### config.mk
export PLATFORM = asap7
export DESIGN_NAME = dmw_addr_trans
export DESIGN_NICKNAME = d
export VERILOG_FILES = /design/src/rtl/dmw_pkg.sv /design/src/rtl/dmw_match.sv /design/src/rtl/dmw_addr_trans.sv
export SDC_FILE = /design/constraint.sdc
export NUM_CORES = 1
export LEC_CHECK = 0
export BUFFER_PORTS_ARGS = -buffer_cell BUFx4_ASAP7_75t_R
export CAP_MARGIN = 5
export CORE_UTILIZATION = 46
export CORNER = BC
export DETAILED_ROUTE_END_ITERATION = 10
export GPL_TIMING_DRIVEN = 0
export PLACE_DENSITY = 0.88
export REMOVE_ABC_BUFFERS = 1
export SLEW_MARGIN = 20
export SYNTH_ARGS = -nofsm -noshare
export SYNTH_HDL_FRONTEND = slang
export SYNTH_SLANG_ARGS = --single-unit
### constraint.sdc
# times in ps, capacitances in fF
create_clock -name clk -period 330 [get_ports clk]
set_input_delay 82.5 -clock clk [delete_from_list [all_inputs] [get_ports clk]]
set_output_delay 82.5 -clock clk [all_outputs]
set_load 2 [all_outputs]
### src/rtl/dmw_pkg.sv
// Shared definitions for the direct-mapped-window address translation slice.
// Holds the CRMD and DMW field positions, the memory-access-type encodings
// and the record type carried from the translation logic into the output
// register of dmw_addr_trans.
package dmw_pkg;

    // CRMD field positions
    localparam int CRMD_PLV_LO  = 0;
    localparam int CRMD_PLV_HI  = 1;
    localparam int CRMD_DA      = 3;
    localparam int CRMD_PG      = 4;
    localparam int CRMD_DATF_LO = 5;
    localparam int CRMD_DATF_HI = 6;
    localparam int CRMD_DATM_LO = 7;
    localparam int CRMD_DATM_HI = 8;

    // DMW field positions (DMW0 and DMW1 share one layout)
    localparam int DMW_PLV0    = 0;
    localparam int DMW_PLV3    = 3;
    localparam int DMW_MAT_LO  = 4;
    localparam int DMW_MAT_HI  = 5;
    localparam int DMW_PSEG_LO = 25;
    localparam int DMW_PSEG_HI = 27;
    localparam int DMW_VSEG_LO = 29;
    localparam int DMW_VSEG_HI = 31;

    // Privilege levels that a window can grant
    localparam logic [1:0] PLV_KERNEL = 2'd0;
    localparam logic [1:0] PLV_USER   = 2'd3;

    // Memory access types
    localparam logic [1:0] MAT_SUC = 2'b00;
    localparam logic [1:0] MAT_CC  = 2'b01;

    // Translated result captured by the output register
    typedef struct packed {
        logic [31:0] pa;
        logic [1:0]  mat;
        logic        hit;
        logic        tlbReq;
    } dmw_result_t;

endpackage

### src/rtl/dmw_match.sv
// Single direct-mapped-window comparator (purely combinational).
// Ports:
//   dmw   in  32  window CSR value (PLV0, PLV3, MAT, PSEG, VSEG)
//   va    in  32  virtual address
//   plv   in  2   current privilege level from CRMD
//   match out 1   VSEG equals va[31:29] and the window admits this PLV
//   pa    out 32  {PSEG, va[28:0]}, meaningful only when match is set
//   mat   out 2   memory access type of the window
module dmw_match
    import dmw_pkg::*;
(
    input  logic [31:0] dmw,
    input  logic [31:0] va,
    input  logic [1:0]  plv,
    output logic        match,
    output logic [31:0] pa,
    output logic [1:0]  mat
);

    logic privOk;
    logic unusedDmwBits;

    // Only kernel (PLV0) and user (PLV3) can be granted by a window;
    // PLV 1 and 2 fall through to the TLB.
    assign privOk = ((plv == PLV_KERNEL) && dmw[DMW_PLV0]) ||
                    ((plv == PLV_USER)   && dmw[DMW_PLV3]);

    assign match = (va[31:29] == dmw[DMW_VSEG_HI:DMW_VSEG_LO]) && privOk;
    assign pa    = {dmw[DMW_PSEG_HI:DMW_PSEG_LO], va[28:0]};
    assign mat   = dmw[DMW_MAT_HI:DMW_MAT_LO];

    // Reserved window bits carry no meaning here.
    assign unusedDmwBits = ^{dmw[2:1], dmw[24:6], dmw[28]};

endmodule

### src/rtl/dmw_addr_trans.sv
// Direct-mapped-window translation stage between address generation and
// the cache tag stage. Translates a 32-bit VA using CRMD/DMW0/DMW1, flags
// PG-mode misses as TLB requests, and registers the result behind a
// valid/ready handshake. Intake is blocked during and shortly after a CSR
// write so that no request is translated with stale window settings.
// Ports:
//   clk, rst_n          clock, synchronous active-low reset
//   in_valid/in_ready   request handshake
//   in_va, in_is_fetch  address and fetch/data selector
//   in_tag              pass-through tag
//   csr_crmd/dmw0/dmw1  CSR values, sampled only in the accept cycle
//   csr_dmw_wr          a CSR write commits at this edge
//   flush               discard held and incoming request
//   out_valid/out_ready result handshake
//   out_pa, out_mat     translated address and memory access type
//   out_dmw_hit         PG mode, a window matched
//   out_tlb_req         PG mode, no window matched
//   out_tag             tag of the result
module dmw_addr_trans
    import dmw_pkg::*;
#(
    parameter int TAG_W     = 4,
    parameter int FENCE_CYC = 1
)
(
    input  logic             clk,
    input  logic             rst_n,
    input  logic             in_valid,
    output logic             in_ready,
    input  logic [31:0]      in_va,
    input  logic             in_is_fetch,
    input  logic [TAG_W-1:0] in_tag,
    input  logic [31:0]      csr_crmd,
    input  logic [31:0]      csr_dmw0,
    input  logic [31:0]      csr_dmw1,
    input  logic             csr_dmw_wr,
    input  logic             flush,
    output logic             out_valid,
    input  logic             out_ready,
    output logic [31:0]      out_pa,
    output logic [1:0]       out_mat,
    output logic             out_dmw_hit,
    output logic             out_tlb_req,
    output logic [TAG_W-1:0] out_tag
);

    localparam logic [2:0] FENCE_LOAD = 3'(FENCE_CYC);

    logic [1:0]       plv;
    logic             daMode;
    logic             match0;
    logic             match1;
    logic [31:0]      pa0;
    logic [31:0]      pa1;
    logic [1:0]       mat0;
    logic [1:0]       mat1;
    logic             accept;
    logic             unusedCrmdBits;
    dmw_result_t      trans_d;
    dmw_result_t      res_q;
    logic             outValid_q;
    logic [TAG_W-1:0] tag_q;
    logic [2:0]       fenceCnt_q;

    assign plv = csr_crmd[CRMD_PLV_HI:CRMD_PLV_LO];

    // The illegal DA=0/PG=0 combination is handled as direct address mode.
    assign daMode = csr_crmd[CRMD_DA] || !csr_crmd[CRMD_PG];

    assign unusedCrmdBits = ^{csr_crmd[31:9], csr_crmd[2]};

    dmw_match u_win0 (
        .dmw   (csr_dmw0),
        .va    (in_va),
        .plv   (plv),
        .match (match0),
        .pa    (pa0),
        .mat   (mat0)
    );

    dmw_match u_win1 (
        .dmw   (csr_dmw1),
        .va    (in_va),
        .plv   (plv),
        .match (match1),
        .pa    (pa1),
        .mat   (mat1)
    );

    // Translation for the request currently at the input: direct address
    // mode first, then DMW0 over DMW1, otherwise hand the VA to the TLB.
    always_comb begin
        trans_d = '0;
        if (daMode) begin
            trans_d.pa  = in_va;
            trans_d.mat = in_is_fetch ? csr_crmd[CRMD_DATF_HI:CRMD_DATF_LO]
                                      : csr_crmd[CRMD_DATM_HI:CRMD_DATM_LO];
        end else if (match0) begin
            trans_d.pa  = pa0;
            trans_d.mat = mat0;
            trans_d.hit = 1'b1;
        end else if (match1) begin
            trans_d.pa  = pa1;
            trans_d.mat = mat1;
            trans_d.hit = 1'b1;
        end else begin
            trans_d.pa     = in_va;
            trans_d.mat    = MAT_SUC;
            trans_d.tlbReq = 1'b1;
        end
    end

    assign in_ready = (!outValid_q || out_ready) && !csr_dmw_wr &&
                      (fenceCnt_q == 3'd0) && !flush;
    assign accept   = in_valid && in_ready;

    // Output register and fence counter. The result only changes on an
    // accept, so it stays frozen while downstream stalls; flush drops the
    // valid flag and in_ready already keeps the flushed request out.
    always_ff @(posedge clk) begin
        if (!rst_n) begin
            outValid_q <= 1'b0;
            res_q      <= '0;
            tag_q      <= '0;
            fenceCnt_q <= 3'd0;
        end else begin
            if (csr_dmw_wr) begin
                fenceCnt_q <= FENCE_LOAD;
            end else if (fenceCnt_q != 3'd0) begin
                fenceCnt_q <= fenceCnt_q - 3'd1;
            end

            if (flush) begin
                outValid_q <= 1'b0;
            end else if (accept) begin
                outValid_q <= 1'b1;
            end else if (out_ready) begin
                outValid_q <= 1'b0;
            end

            if (accept) begin
                res_q <= trans_d;
                tag_q <= in_tag;
            end
        end
    end

    assign out_valid   = outValid_q;
    assign out_pa      = res_q.pa;
    assign out_mat     = res_q.mat;
    assign out_dmw_hit = res_q.hit;
    assign out_tlb_req = res_q.tlbReq;
    assign out_tag     = tag_q;

endmodule

### asap7_excerpts/config.mk
# Some lines of asap7/config.mk
# A value set with ?= is a default, which the design's own settings replace.
export DONT_USE_CELLS          = *x1p*_ASAP7* *xp*_ASAP7*
export DONT_USE_CELLS          += SDF* ICG*
export PLACE_DENSITY ?= 0.60
export MIN_ROUTING_LAYER       ?= M2
export MIN_CLK_ROUTING_LAYER   ?= M4
export MAX_ROUTING_LAYER       ?= M7
### asap7_excerpts/tech.lef
# Some lines of asap7/lef/asap7_tech_1x_201209.lef
LAYER M1
  TYPE ROUTING ;
  DIRECTION VERTICAL ;
  PITCH 0.036 ;
  WIDTH 0.018 ;
END M1
LAYER M2
  TYPE ROUTING ;
  DIRECTION HORIZONTAL ;
  WIDTH 0.018 ;
  PITCH 0.045 0.036 ;
END M2
LAYER M3
  TYPE ROUTING ;
  DIRECTION VERTICAL ;
  PITCH 0.036 ;
  WIDTH 0.018 ;
END M3
LAYER M4
  TYPE ROUTING ;
  DIRECTION HORIZONTAL ;
  PITCH 0.048 ;
  WIDTH 0.024 ;
END M4
LAYER M5
  TYPE ROUTING ;
  DIRECTION VERTICAL ;
  PITCH 0.048 ;
  WIDTH 0.024 ;
END M5
LAYER M6
  TYPE ROUTING ;
  DIRECTION HORIZONTAL ;
  PITCH 0.064 ;
  WIDTH 0.032 ;
END M6
LAYER M7
  TYPE ROUTING ;
  DIRECTION VERTICAL ;
  PITCH 0.064 ;
  WIDTH 0.032 ;
  TYPE ROUTING ;
  DIRECTION VERTICAL ;
END M7
# Some lines of asap7/lef/asap7sc7p5t_28_R_1x_220121a.lef
SITE asap7sc7p5t
  CLASS CORE ;
  SIZE 0.054 BY 0.270 ;
END asap7sc7p5t
### asap7_excerpts/setRC.tcl
# Some lines of asap7/setRC.tcl
# Resistance in kohm and capacitance in fF, per um of wire. Final timing uses extracted values instead.
set_layer_rc -layer M2 -resistance 4.62311E-02 -capacitance 1.84542E-01
set_layer_rc -layer M3 -resistance 3.63251E-02 -capacitance 1.53955E-01
set_layer_rc -layer M4 -resistance 2.03083E-02 -capacitance 1.89434E-01
set_layer_rc -layer M5 -resistance 1.93005E-02 -capacitance 1.71593E-01
set_layer_rc -layer M6 -resistance 1.18619E-02 -capacitance 1.76146E-01
set_layer_rc -layer M7 -resistance 1.25311E-02 -capacitance 1.47030E-01
set_wire_rc -signal -resistance 3.23151E-02 -capacitance 1.73323E-01
set_wire_rc -clock -resistance 5.13971E-02 -capacitance 1.44549E-01
### asap7_excerpts/cells.lib
/* An excerpt, not the whole library; the values are those that the flow read. It holds, for a
   selection of cell families, the type with the most instances after synthesis (run 1). It also
   covers part of the worst setup path after synthesis (run 1). Delay tables are given for some arcs
   of that path, cut to the rows and columns near its slews and loads. Units and nominal conditions,
   the same in each file, are given once. Everything else is left out. */
/* asap7/lib/NLDM/asap7sc7p5t_INVBUF_RVT_FF_nldm_220122.lib.gz */
library (asap7sc7p5t_INVBUF_RVT_FF_nldm_211120) {
  delay_model : table_lookup;
  capacitive_load_unit (1,ff);
  leakage_power_unit : "1pW";
  time_unit : "1ps";
  voltage_unit : "1V";
  nom_temperature : 0;
  nom_voltage : 0.77;
  operating_conditions (PVT_0P77V_0C) {
    process : 1;
    temperature : 0;
    voltage : 0.77;
  }
  lu_table_template (delay_template_7x7_x1) {
    variable_1 : input_net_transition;
    variable_2 : total_output_net_capacitance;
  }
  cell (BUFx2_ASAP7_75t_R) {
    area : 0.0729;
    pin (Y) {
      direction : output;
      function : "A";
      timing () {
        related_pin : "A";
        timing_sense : positive_unate;
        timing_type : combinational;
        cell_rise (delay_template_7x7_x1) {
          index_1 ("10, 20");
          index_2 ("2.88, 5.76");
          values ( \
            "16.6819, 20.7855", \
            "19.4002, 23.4934" \
          );
        }
      }
    }
    pin (A) {
      direction : input;
      capacitance : 0.577042;
      rise_capacitance : 0.577042;
      fall_capacitance : 0.576706;
    }
  }
  cell (BUFx3_ASAP7_75t_R) {
    area : 0.08748;
    pin (Y) {
      direction : output;
      function : "A";
      timing () {
        related_pin : "A";
        timing_sense : positive_unate;
        timing_type : combinational;
        cell_rise (delay_template_7x7_x1) {
          index_1 ("20, 40, 80");
          index_2 ("2.88, 5.76, 11.52, 23.04");
          values ( \
            "17.495, 20.3944, 25.6585, 35.9459", \
            "21.1285, 24.0605, 29.4169, 39.6587", \
            "25.8579, 28.8689, 34.2457, 44.549" \
          );
        }
      }
    }
    pin (A) {
      direction : input;
      capacitance : 0.693513;
      rise_capacitance : 0.693366;
      fall_capacitance : 0.693513;
    }
  }
  cell (INVx1_ASAP7_75t_R) {
    area : 0.04374;
    leakage_power () {
      value : 32.6162;
    }
    pin (Y) {
      direction : output;
      function : "!A";
    }
    pin (A) {
      direction : input;
      capacitance : 0.683716;
      rise_capacitance : 0.683678;
      fall_capacitance : 0.683716;
    }
  }
}
/* asap7/lib/NLDM/asap7sc7p5t_OA_RVT_FF_nldm_211120.lib.gz */
library (asap7sc7p5t_OA_RVT_FF_nldm_211120) {
  lu_table_template (delay_template_7x7_x1) {
    variable_1 : input_net_transition;
    variable_2 : total_output_net_capacitance;
  }
  cell (OA211x2_ASAP7_75t_R) {
    area : 0.11664;
    leakage_power () {
      value : 109.87;
    }
    pin (Y) {
      direction : output;
      function : "(A1 * B * C) + (A2 * B * C)";
      timing () {
        related_pin : "A2";
        timing_sense : positive_unate;
        timing_type : combinational;
        cell_rise (delay_template_7x7_x1) {
          index_1 ("5, 10, 20");
          index_2 ("1.44, 2.88");
          values ( \
            "18.9111, 21.8162", \
            "20.1129, 22.9737", \
            "22.9453, 25.7867" \
          );
        }
      }
    }
    pin (A1) {
      direction : input;
      capacitance : 0.541166;
      rise_capacitance : 0.536639;
      fall_capacitance : 0.541166;
    }
    pin (A2) {
      direction : input;
      capacitance : 0.570419;
      rise_capacitance : 0.570067;
      fall_capacitance : 0.570419;
    }
    pin (B) {
      direction : input;
      capacitance : 0.437017;
      rise_capacitance : 0.437017;
      fall_capacitance : 0.430291;
    }
    pin (C) {
      direction : input;
      capacitance : 0.447261;
      rise_capacitance : 0.447261;
      fall_capacitance : 0.439142;
    }
  }
}
/* asap7/lib/NLDM/asap7sc7p5t_SIMPLE_RVT_FF_nldm_211120.lib.gz */
library (asap7sc7p5t_SIMPLE_RVT_FF_nldm_250407) {
  lu_table_template (delay_template_7x7) {
    variable_1 : input_net_transition;
    variable_2 : total_output_net_capacitance;
  }
  cell (AND4x2_ASAP7_75t_R) {
    area : 0.11664;
    pin (Y) {
      direction : output;
      function : "(A * B * C * D)";
      timing () {
        related_pin : "C";
        timing_sense : positive_unate;
        timing_type : combinational;
        cell_rise (delay_template_7x7) {
          index_1 ("10, 20");
          index_2 ("2.88, 5.76");
          values ( \
            "30.035, 35.3594", \
            "31.4812, 36.802" \
          );
        }
      }
    }
    pin (A) {
      direction : input;
      capacitance : 0.656848;
      rise_capacitance : 0.655768;
      fall_capacitance : 0.656848;
    }
    pin (B) {
      direction : input;
      capacitance : 0.613642;
      rise_capacitance : 0.613642;
      fall_capacitance : 0.602716;
    }
    pin (C) {
      direction : input;
      capacitance : 0.611367;
      rise_capacitance : 0.611367;
      fall_capacitance : 0.600087;
    }
    pin (D) {
      direction : input;
      capacitance : 0.629098;
      rise_capacitance : 0.629098;
      fall_capacitance : 0.616871;
    }
  }
}
/* asap7/lib/NLDM/asap7sc7p5t_SEQ_RVT_FF_nldm_220123.lib */
library (asap7sc7p5t_SEQ_RVT_FF_nldm_220123) {
  cell (DFFHQNx1_ASAP7_75t_R) {
    area : 0.2916;
    leakage_power () {
      value : 150.698;
    }
    pin (QN) {
      direction : output;
      function : "IQN";
    }
    pin (CLK) {
      direction : input;
      capacitance : 0.52201;
      rise_capacitance : 0.517449;
      fall_capacitance : 0.52201;
    }
    pin (D) {
      direction : input;
      capacitance : 0.62135;
      rise_capacitance : 0.62135;
      fall_capacitance : 0.619256;
    }
    ff (IQN,IQNN) {
      clocked_on : "CLK";
      next_state : "!D";
    }
  }
}
# Use of the excerpt's cells after synthesis (run 1)
synth_cells_by_type:
  columns: ["lib_cell", "count", "area_um2"]
  rows:
  - ["INVx1", 47, 2.056]
  - ["DFFHQNx1", 44, 12.830]
  - ["OA211x2", 39, 4.549]
  - ["BUFx2", 9, 0.656]
  - ["BUFx3", 2, 0.175]
  - ["AND4x2", 1, 0.117]
  - ["types not in the excerpt (24)", 100, 10.673]
  - ["all cells", 242, 31.055]

# Cell delays on the worst setup path before layout (run 1)
# No wires, ideal clock.
synth_launch:
  path_type: "input port to flip-flop"
  input_arrival_ps: 82.5
synth_path_arcs:
  columns: ["lib_cell", "pins", "edges", "in_slew_ps", "fanout", "load_fF", "cell_delay_ps", "t_out_ps"]
  rows:
  - ["OA211x2", "A2 -> Y", "rise -> rise", 0.0, 2, 1.65, 18.1, 100.6]
  - ["AND4x2", "C -> Y", "rise -> rise", 11.0, 7, 4.84, 33.8, 134.4]
  - ["BUFx3", "A -> Y", "rise -> rise", 22.6, 10, 6.71, 21.8, 156.2]
  - ["BUFx2", "A -> Y", "rise -> rise", 16.8, 10, 5.70, 22.5, 178.7]
  - ["OA211x2", "A2 -> Y", "rise -> rise", 19.9, 1, 0.62, 21.3, 200.0]
synth_capture:
  arrival_time_ps: 200.0
  t_required_ps: 314.8
  setup_slack_ps: 114.8

==> results of run 1 <==
## tightest hold or removal path: cells and delay by family, from the launching register on
| family | cells | cell delay, ps |
|---|---|---|
| AND/OR/NAND/NOR | 1 | 14 |
| AO/OA/AOI/OAI | 1 | 8 |
| flip-flops | 1 | 43 |
## final timing paths
path	from	endpoint	slack (ps)
worst min-delay path	out_tlb_req	out_tlb_req	50
worst max register to register	fenceCnt_q[0]	out_mat[1]	95
worst max-delay path	fenceCnt_q[0]	in_ready	83
worst min register to register	out_tlb_req	out_tlb_req	50
## flip-flops by register name, indices dropped and copies added, names as in the netlist
name and count:
out_pa 32, out_tag 4, fenceCnt_q 3, out_mat 2
out_dmw_hit 1, out_tlb_req 1, out_valid 1
## kinds of logic after synthesis
logic type / count (synthesis) / share of synthesized area
flops: 44 / 0.4131
simple gates: 72 / 0.2127
compound gates: 60 / 0.2371
buf+inv: 60 / 0.1061
xor+xnor: 6 / 0.03099
## where the power goes
group          switching (mW)  leakage, nW  internal (mW)
combinational          0.0366         22.8         0.0630
clock                  0.0667        0.805         0.0720
sequential            0.00309         7.20          0.212
## layout make-up
type	count	area [µm²]
inverters	47	2.056
flip-flops and latches	44	12.83
well taps	60	1.750
multi-input cells	138	14.93
fillers	373	22.06
clock buffers	8	0.9914
repair buffers	112	11.43
## per-stage QoR
| stage | std cells | cell area [µm²] | power, mW | hold slack, ps | utilization |
|---|---|---|---|---|---|
| finish | 409 | 43.99 | 0.4539 | 50.17 | 0.6660 |
| global placement | 401 | 43.00 | 0.3223 | 48.39 | 0.6510 |
| floorplan | 229 | 29.82 | 0.2692 | 47.24 | - |
| global route | 409 | 43.99 | 0.4656 | 52.28 | 0.6660 |
| detailed placement | 401 | 43.00 | 0.3232 | 48.91 | 0.6510 |
| CTS | 409 | 43.99 | 0.4565 | 50.51 | 0.6660 |
## per-layer routing
| layer | GRT usage | wire, µm | up-vias |
|---|---|---|---|
| M1 | - | - | 1010 |
| M2 | 0.1584 | 238 | 1244 |
| M3 | 0.1516 | 296 | 151 |
| M4 | 0.05449 | 93 | 59 |
| M5 | 0.02961 | 44 | 0 |
| M6 | 0 | 0 | 0 |
| M7 | 0 | 0 | - |
## layout by cell type, fill, tap and decap left out, types with 2 or more instances in the layout
master | netlist | layout
AND2x2 | 6 | 6
AND3x1 | 9 | 9
AND4x1 | 2 | 2
AO21x1 | 6 | 6
AO22x1 | 3 | 3
AOI21x1 | 2 | 2
BUFx2 | 9 | 6
BUFx4 | 0 | 112
DFFHQNx1 | 44 | 44
INVx1 | 47 | 47
NAND2x1 | 6 | 6
NOR2x1 | 5 | 5
OA211x2 | 39 | 39
OA21x2 | 2 | 2
OA221x2 | 2 | 2
OA31x2 | 2 | 2
OR2x2 | 36 | 36
OR3x1 | 4 | 4
XNOR2x2 | 3 | 3
XOR2x2 | 3 | 3
==> run metrics, run 1 <==
Max Root-Sink Buffers 2; dominant cell type by area after synthesis DFFHQNx1; Std-Cell Rows 30; worst-skew pair later-pin latency 40 ps; critical path startpoint category flip-flop; clock transition at the registers of the reported paths 30 ps; unrepaired setup endpoints after global routing false; Antenna Diode Count 0; Initial Util 0.4702; num ports approximately 180; final critical-path setup slack 83.06 ps; fraction of layout instances using a drive strength above 1 0.6189; kind of cell adding the most delay to the critical path flip-flops; CTS tree done; static leakage power 30.82 nW; Post-Syn Area per Cell 0.1283 µm²; CP cell instances OA211x2 -> AND3x4 -> BUFx4; Max Clock Freq slightly above 4 GHz; P&R area growth vs syn 41.65%; Max VDD drop approximately 0.0035 V; primary flip-flop cell chosen by synthesis mapping DFFHQNx1; final global-route overflow total 0; die area roughly 100 µm²; Die Span X 10.22 µm; number of cells produced by synthesis 242; all-layer global routing usage 0.08001; final worst clock skew 3.742 ps; setup tns final 0 ps; via total after detailed routing 2,464; final slew viol count 0; routability cong. 0.5179; post-route clock period utilization 0.7483; leading cell type by number of instances after synthesis INVx1; setup violation total in the final timing report 0; post-synthesis sequential area ratio 0.4131; final hold violation count 0; number of vias per cell after detailed routing 6.024; number of sinks handled by clock tree synthesis 44; cell count along the critical path 3; number of I/O port buffers ~110; Synth top area share 0.4131; Hold Path Class reg2reg; top cells by count, synth INVx1 (47), DFFHQNx1 (44), OA211x2 (39); remaining routing DRC violations 0; max-capacitance violation count 0; Cell Pwr Density 10,320 mW/mm²; instance count along the most critical hold path 2; top cells by area, synth DFFHQNx1 (41%), OA211x2 (15%), OR2x2 (10%); vias in the first global route ~2,400; actual transition at the worst max-transition pin 118.8 ps; class of the most critical setup path reg2out; required arrival time at the worst endpoint about 250 ps; ys async rst share 0; CTS Root Buffer Type BUFx2; delay of the slowest cell on the worst path 48 ps; Critical Path End Type primary output; arrival time of data at the critical path endpoint 164 ps; number of gates resized after cts 0; Post-layout nets between 400 and 500; post-synthesis cell type count 30; final critical path time including I/O delays and setup 246.9 ps; H-tree depth reported by CTS 2; Die Y 10.22 µm; Total Routed Length 673 µm; FF-to-FF path depth 5; max_slew headroom 0.6287; Synth Register Bits 44; post-CTS setup buffers 0; total CTS buffers 5; Buf/Inv on CP 1; global-route wire length before repair about 1100 µm; Critical-path top delay cell DFFHQNx1; post-synthesis cell area 31.06 µm²; number of synthesis warnings 1; maximum number of pins on one net before global-route repair 47; half-perimeter wire length after detailed placement about 520 µm; CORE AREA 66.05 µm²; Antenna Violating Nets Remaining 0; DRT iter0 DRCs 92; Max Fanout on Critical Path 4; hold buffer count at CTS 0; count of TritonRoute iterations in the first routing pass 2; routed length per placed instance 1.645 µm; outcome finished, final reports clean; pre-CTS setup slack 52.19 ps
No activity file was read; power rests on OpenSTA's default activity.
==> inputs of run 2 (changes only) <==
--- a/config.mk
+++ b/config.mk
@@ -7,11 +7,11 @@
 export LEC_CHECK = 0
 export BUFFER_PORTS_ARGS = -buffer_cell BUFx4_ASAP7_75t_R
 export CAP_MARGIN = 5
-export CORE_UTILIZATION = 46
+export CORE_UTILIZATION = 38
 export CORNER = BC
 export DETAILED_ROUTE_END_ITERATION = 10
 export GPL_TIMING_DRIVEN = 0
-export PLACE_DENSITY = 0.88
+export PLACE_DENSITY = 0.78
 export REMOVE_ABC_BUFFERS = 1
 export SLEW_MARGIN = 20
 export SYNTH_ARGS = -nofsm -noshare
==> constraint.sdc (replaced) <==
# times in ps, capacitances in fF
create_clock -name clk -period 200 [get_ports clk]
set_input_delay 50 -clock clk [delete_from_list [all_inputs] [get_ports clk]]
set_output_delay 50 -clock clk [all_outputs]
set_load 2 [all_outputs]
==> run 2 against run 1 <==
Compared with the run above: the run now ends with setup timing unresolved; sequential share of layout area decreased by 0.48 points; via count increased by 1.9%; sequential power up 64%; count of clock-buffer cells in the layout shrank 1; final cell count grew 3.2%; design area is 1.7% higher; clock skew shrank 0.85 ps; non-clock buffer count is 4 higher; hold slack worse by 20 ps; combinational power up 71%.
==> run metrics, run 2 (synthesized netlist as in run 1, its figures left out) <==
static leakage power 31.46 nW; Max VDD drop 0.005110 V; worst-skew pair later-pin latency ~40 ps; Max Fanout on Critical Path 3; CTS Root Buffer Type BUFx2; routed length per placed instance 1.709 µm; Buf/Inv on CP 1; arrival time of data at the critical path endpoint 151 ps; final global-route overflow total 0; Critical Path End Type primary output; slack of the worst reg-to-reg path between 10 and 15 ps; amount of wire on M4 after detailed routing 79 µm; setup violation total in the final timing report 1; Antenna Diode Count 0; Std-Cell Rows 33; Hold Path Class in2reg; WL M2 between 200 and 300 µm; vias in the first global route around 2,500; final critical path time including I/O delays and setup 201.0 ps; Hold Path Sink fenceCnt_q[1]; final critical-path setup slack -0.9620 ps; area after detailed placement ~43 µm²; Critical-path top delay cell DFFHQNx1; H-tree depth reported by CTS 2; P&R area growth vs syn 43.99%; pre-CTS setup slack -44.29 ps; fraction of layout instances using a drive strength above 1 0.6236; number of vias per cell after detailed routing between 5 and 6; final design instance area without fill 44.72 µm²; DR WL M3 321 µm; instance count along the most critical hold path 3; capture instance of the worst register-to-register path out_pa[27]; start of the worst register-to-register path out_valid; routability cong. around 0.52; via total after detailed routing 2,511; final worst clock skew 2.895 ps; Post-layout nets roughly 490; die area between 100 and 150 µm²; count of TritonRoute iterations in the first routing pass 3; Die Span X about 11 µm; num ports 181; half-perimeter wire length after detailed placement 515.6 µm; final slew viol count 0; outcome finished with violations; final hold violation count 0; highest-count cells in the layout ignoring fill and taps BUFx4 (111), INVx1 (47), DFFHQNx1 (44), OA211x2 (39), OR2x2 (36); maximum number of pins on one net before global-route repair 47; hold_ws 30.48 ps; clock transition at the registers of the reported paths around 28 ps; class of the most critical setup path reg2out; Antenna Violating Nets Remaining 0; total CTS buffers 5; Total Routed Length between 700 and 800 µm; CP cell instances OA211x2 -> AND3x4 -> BUFx6f; Max Root-Sink Buffers 2; DRT iter0 DRCs 53; FF-to-FF path depth 4; global-route wire length before repair 1121 µm; violated checks setup timing; most common cell after layout, fill and taps aside BUFx4; hold buffer count at CTS 0; Die Y ~11 µm; max-capacitance violation count 0; number of I/O port buffers approximately 110; required arrival time at the worst endpoint 150 ps; remaining routing DRC violations 0; all-layer global routing usage 0.07008; delay of the slowest cell on the worst path ~41 ps; actual transition at the worst max-transition pin 102.9 ps; CTS tree done; CORE AREA 79.87 µm²; top metal layer carrying routed signals M5; kind of cell adding the most delay to the critical path flip-flops; Max Clock Freq 4.976 GHz; Cell Pwr Density 15,900 mW/mm²; startpoint of the most critical hold path csr_dmw_wr; number of sinks handled by clock tree synthesis 44; unrepaired setup endpoints after global routing true; Initial Util 0.3888; flip-flop count of the largest register, all copies and words added 32; max_slew headroom 0.6784; post-route clock period utilization 1.005; critical path startpoint category flip-flop
## run 2: changes by cell type in the layout (fill, tap and decap cells not counted)
cell     change
AND4x1       +2
BUFx12       +1
BUFx24       -1
BUFx3        +4
BUFx4        -1
BUFx4f       -1
BUFx6f       +1
INVx3        +1
NAND2x1      -1
NAND2x2      +2
## run 2: worst min-delay path: cells and delay by family
kind	cells	cell delay, ps
and+or+nand+nor	1	11
buffers and inverters	2	23
## run 2: area by class of cell
class / instances / area (µm²)
fill: 422 / 35.15
sequential: 44 / 12.83
clock inverter: 1 / 0.07290
clock buffer: 7 / 0.6707
inverter: 47 / 2.056
timing repair buffer: 116 / 11.82
multi-input combinational: 141 / 15.34
tap: 66 / 1.925
## run 2: what timing repair did
item,4_1_cts,5_1_grt
endpoints found under the setup margin,40,36
gates cloned,1,2
resized for setup,1,3
hold endpoints to repair,0,0
setup buffers,4,0
pin swaps,2,0
## run 2: worst max-delay path by stage
stage,start,end,slack (ps),cells past startpoint
after floorplan,out_ready,out_mat[0],-7,5
after global placement,out_ready,out_mat[1],-45,6
after detailed placement,out_ready,out_mat[1],-44,6
after CTS,out_valid,out_mat[1],-0.9,6
after global routing,fenceCnt_q[1],in_ready,-6,3
final,fenceCnt_q[1],in_ready,-1,3
## run 2: through the flow
stage                     TNS [ps]  utilization  power, mW  instances
final                      -0.9620       0.5599     0.7109        422
after global routing        -6.042       0.5599     0.7306        422
after CTS                   -1.787       0.5557     0.7131        420
after floorplan             -19.40            -     0.4442        229
after detailed placement    -965.3       0.5405     0.5336        407
after global placement      -977.5       0.5405     0.5324        407
## run 2: metal layers
metal  global-route usage  vias up
M3                 0.1307      158
M2                 0.1480     1265
M4                0.03909       57
M6                      0        0
M7                      0        -
M1                      -     1031
M5                0.02765        0
## run 2: where the power goes
group	internal, mW	switching, mW
combinational	0.106	0.0637
sequential	0.351	0.00464
clock	0.0771	0.109
==> inputs of run 3 (changes only) <==
--- a/config.mk
+++ b/config.mk
@@ -5,13 +5,14 @@
 export SDC_FILE = /design/constraint.sdc
 export NUM_CORES = 1
 export LEC_CHECK = 0
+export ABC_AREA = 1
 export BUFFER_PORTS_ARGS = -buffer_cell BUFx4_ASAP7_75t_R
 export CAP_MARGIN = 5
-export CORE_UTILIZATION = 38
+export CORE_UTILIZATION = 39
 export CORNER = BC
 export DETAILED_ROUTE_END_ITERATION = 10
 export GPL_TIMING_DRIVEN = 0
-export PLACE_DENSITY = 0.78
+export PLACE_DENSITY = 0.79
 export REMOVE_ABC_BUFFERS = 1
 export SLEW_MARGIN = 20
 export SYNTH_ARGS = -nofsm -noshare
==> run 3 against run 2 <==
Compared with the run above: the run now ends clean; global-route usage up 0.13 points; hold slack worse by 1.7 ps; synthesized cell count up 3.7%; area after synthesis up 2.5%; register-to-register slack worse by 2 ps.
==> run metrics, run 3 <==
outcome finished, final reports clean; start of the worst register-to-register path fenceCnt_q[1]; worst-skew pair later-pin latency 40 ps; class of the most critical setup path reg2out; clock transition at the registers of the reported paths 28 ps; Die Span X 11.04 µm; cell count along the critical path 4; final worst clock skew 3.024 ps; actual transition at the worst max-transition pin between 60 and 70 ps; Max VDD drop 0.005146 V; required arrival time at the worst endpoint 150 ps; number of cells produced by synthesis 251; maximum number of pins on one net before global-route repair 42; Buf/Inv on CP 1; Synth Register Bits 44; post-synthesis sequential area ratio 0.4029; CP cell instances AND2x4 -> NAND3x2 -> NOR2x2 -> BUFx6f; routability cong. 0.5310; CTS tree done; Post-Syn Area per Cell 0.1269 µm²; number of I/O port buffers 112; Die Y 11.04 µm; final critical path time including I/O delays and setup 194.5 ps; start point of the critical path fenceCnt_q[1]; hold_ws about 29 ps; Hold Path Class in2reg; total CTS buffers 5; post-synthesis cell area 31.84 µm²; flip-flop count of the largest register, all copies and words added 32; max_slew headroom 0.8052; Initial Util 0.3987; H-tree depth reported by CTS 2; number of vias per cell after detailed routing around 5.6; final hold violation count 0; fraction of layout instances using a drive strength above 1 0.5831; die area between 100 and 150 µm²; delay of the slowest cell on the worst path 43 ps; capture instance of the worst register-to-register path out_pa[3]; P&R area growth vs syn 43.77%; CORE AREA roughly 80 µm²; Switching Power roughly 0.19 mW; Synth top area share 0.4029; ys async rst share 0; global-route wire length before repair about 1100 µm; setup violation total in the final timing report 0; combinational power share 0.249; Max Root-Sink Buffers 2; final design instance area without fill 45.78 µm²; critical path startpoint category flip-flop; highest-count cells in the layout ignoring fill and taps BUFx4 (111), OA21x2 (67), INVx1 (55), DFFHQNx1 (44), AOI21x1 (11); kind of cell adding the most delay to the critical path simple AND/OR/NAND/NOR gates; internal power about 0.58 mW; portion of total power attributed to sequential cells 0.463; Max Fanout on Critical Path 3; WL M2 277 µm; FF-to-FF path depth 7; static leakage power slightly above 30 nW; primary flip-flop cell chosen by synthesis mapping DFFHQNx1; max-capacitance violation count 0; CTS Root Buffer Type BUFx2; vias in the first global route 2,432; half-perimeter wire length after detailed placement 523.6 µm; top metal layer carrying routed signals M5; num ports ~180; number of filler instances in the final layout 428; DRT iter0 DRCs 18; switching fraction of total power 0.2464; final global-route overflow total 0; post-route clock period utilization 0.9724; Critical-path top delay cell DFFHQNx1; proportion of power drawn by the clock network 0.288; worst setup path endpoint in_ready; arrival time of data at the critical path endpoint 144 ps; final slew viol count 0; Critical Path End Type primary output; top cells by area, synth DFFHQNx1 (40%), OA21x2 (21%), INVx1 (7.6%); leading cell type by number of instances after synthesis OA21x2; count of TritonRoute iterations in the first routing pass 4; DR WL M3 299 µm; Antenna Diode Count 0; slack of the worst reg-to-reg path between 9 and 10 ps; all-layer global routing usage 0.07142; unrepaired setup endpoints after global routing true; amount of wire on M4 after detailed routing 100 µm; number of synthesis warnings 1; area after detailed placement roughly 44 µm²; number of sinks handled by clock tree synthesis 44; Std-Cell Rows 33; Antenna Violating Nets Remaining 0; routed length per placed instance 1.635 µm; Cell Pwr Density approximately 17,000 mW/mm²; hold buffer count at CTS 0; remaining routing DRC violations 0; Max Clock Freq 5.142 GHz; Post-layout nets a little over 500; Total Routed Length around 710 µm; top cells by count, synth OA21x2 (67), INVx1 (55), DFFHQNx1 (44); via total after detailed routing 2,439; dominant cell type by area after synthesis DFFHQNx1; post-synthesis cell type count 27; most common cell after layout, fill and taps aside BUFx4
-- run 3: cell count changes after synthesis, sizes merged, moves of 6 or more --
cell / before / now
OA211: 39 / 2
OAI21: 1 / 7
OR2: 36 / 0
AND3: 10 / 3
OA21: 2 / 67
INV: 47 / 57
AOI21: 2 / 11
-- run 3: worst min path at each step --
stage | startpoint | depth (start not counted) | to
global placement | out_mat[0] | 2 | out_mat[0]
floorplan | out_dmw_hit | 2 | out_dmw_hit
global route | csr_dmw_wr | 3 | fenceCnt_q[2]
CTS | csr_dmw_wr | 3 | fenceCnt_q[2]
finish | csr_dmw_wr | 3 | fenceCnt_q[2]
detailed placement | out_mat[1] | 2 | out_mat[1]
-- run 3: final cells by class --
cell class / instances / area [µm²] / area share
multi-input combinational: 140 / 15.41 / 0.3366
tap: 66 / 1.925 / 0.04204
timing repair buffer: 117 / 11.97 / 0.2615
inverter: 57 / 2.610 / 0.05701
clock buffer: 8 / 0.9477 / 0.02070
timing repair inverter: 1 / 0.08748 / 0.001911
sequential: 44 / 12.83 / 0.2803
-- run 3: repair_timing --
action / CTS / global route
pin swaps: 2 / 3
gates resized for setup: 2 / 4
setup buffers: 3 / 2
gates cloned: 1 / 2
endpoints found under the setup margin: 40 / 28
endpoints found under the hold margin: 0 / 0
-- run 3: power groups by stage --
stage	logic, mW	registers, mW	clock network (mW)
finish	0.192	0.356	0.222
global route	0.200	0.357	0.234
CTS	0.189	0.356	0.225
detailed placement	0.186	0.369	0
global placement	0.185	0.369	0
floorplan	0.0956	0.369	0
-- run 3: metrics by stage --
stage | power, mW | cells | utilization | TNS, ps | worst slack, ps
5_1_grt | 0.7907 | 433 | 0.5732 | -1.434 | -1.434
3_5_place_dp | 0.5552 | 417 | 0.5498 | -2139 | -70.27
4_1_cts | 0.7708 | 429 | 0.5664 | -45.32 | -4.303
6_report | 0.7693 | 433 | 0.5732 | 0 | 5.523
3_3_place_gp | 0.5539 | 417 | 0.5498 | -2100 | -68.83
2_1_floorplan | 0.4644 | 239 | - | -353.1 | -25.69
-- run 3: cells by family after synthesis --
family,synth area share
and+or+nand+nor,0.1287
AOI/OAI and AO/OA,0.3164
DFF,0.4029
xor gates and xnor gates,0.03159
buffers and inverters,0.1204
-- run 3: worst min-delay path: stages --
cell	delay, ps
BUFx4	16
OR4x1	12
INVx1	5
-- run 3: per-layer routing --
metal,up-vias,global-route usage
M7,-,0
M2,1219,0.1604
M3,155,0.1256
M4,40,0.04402
M6,0,0
M1,1025,-
M5,0,0.02253
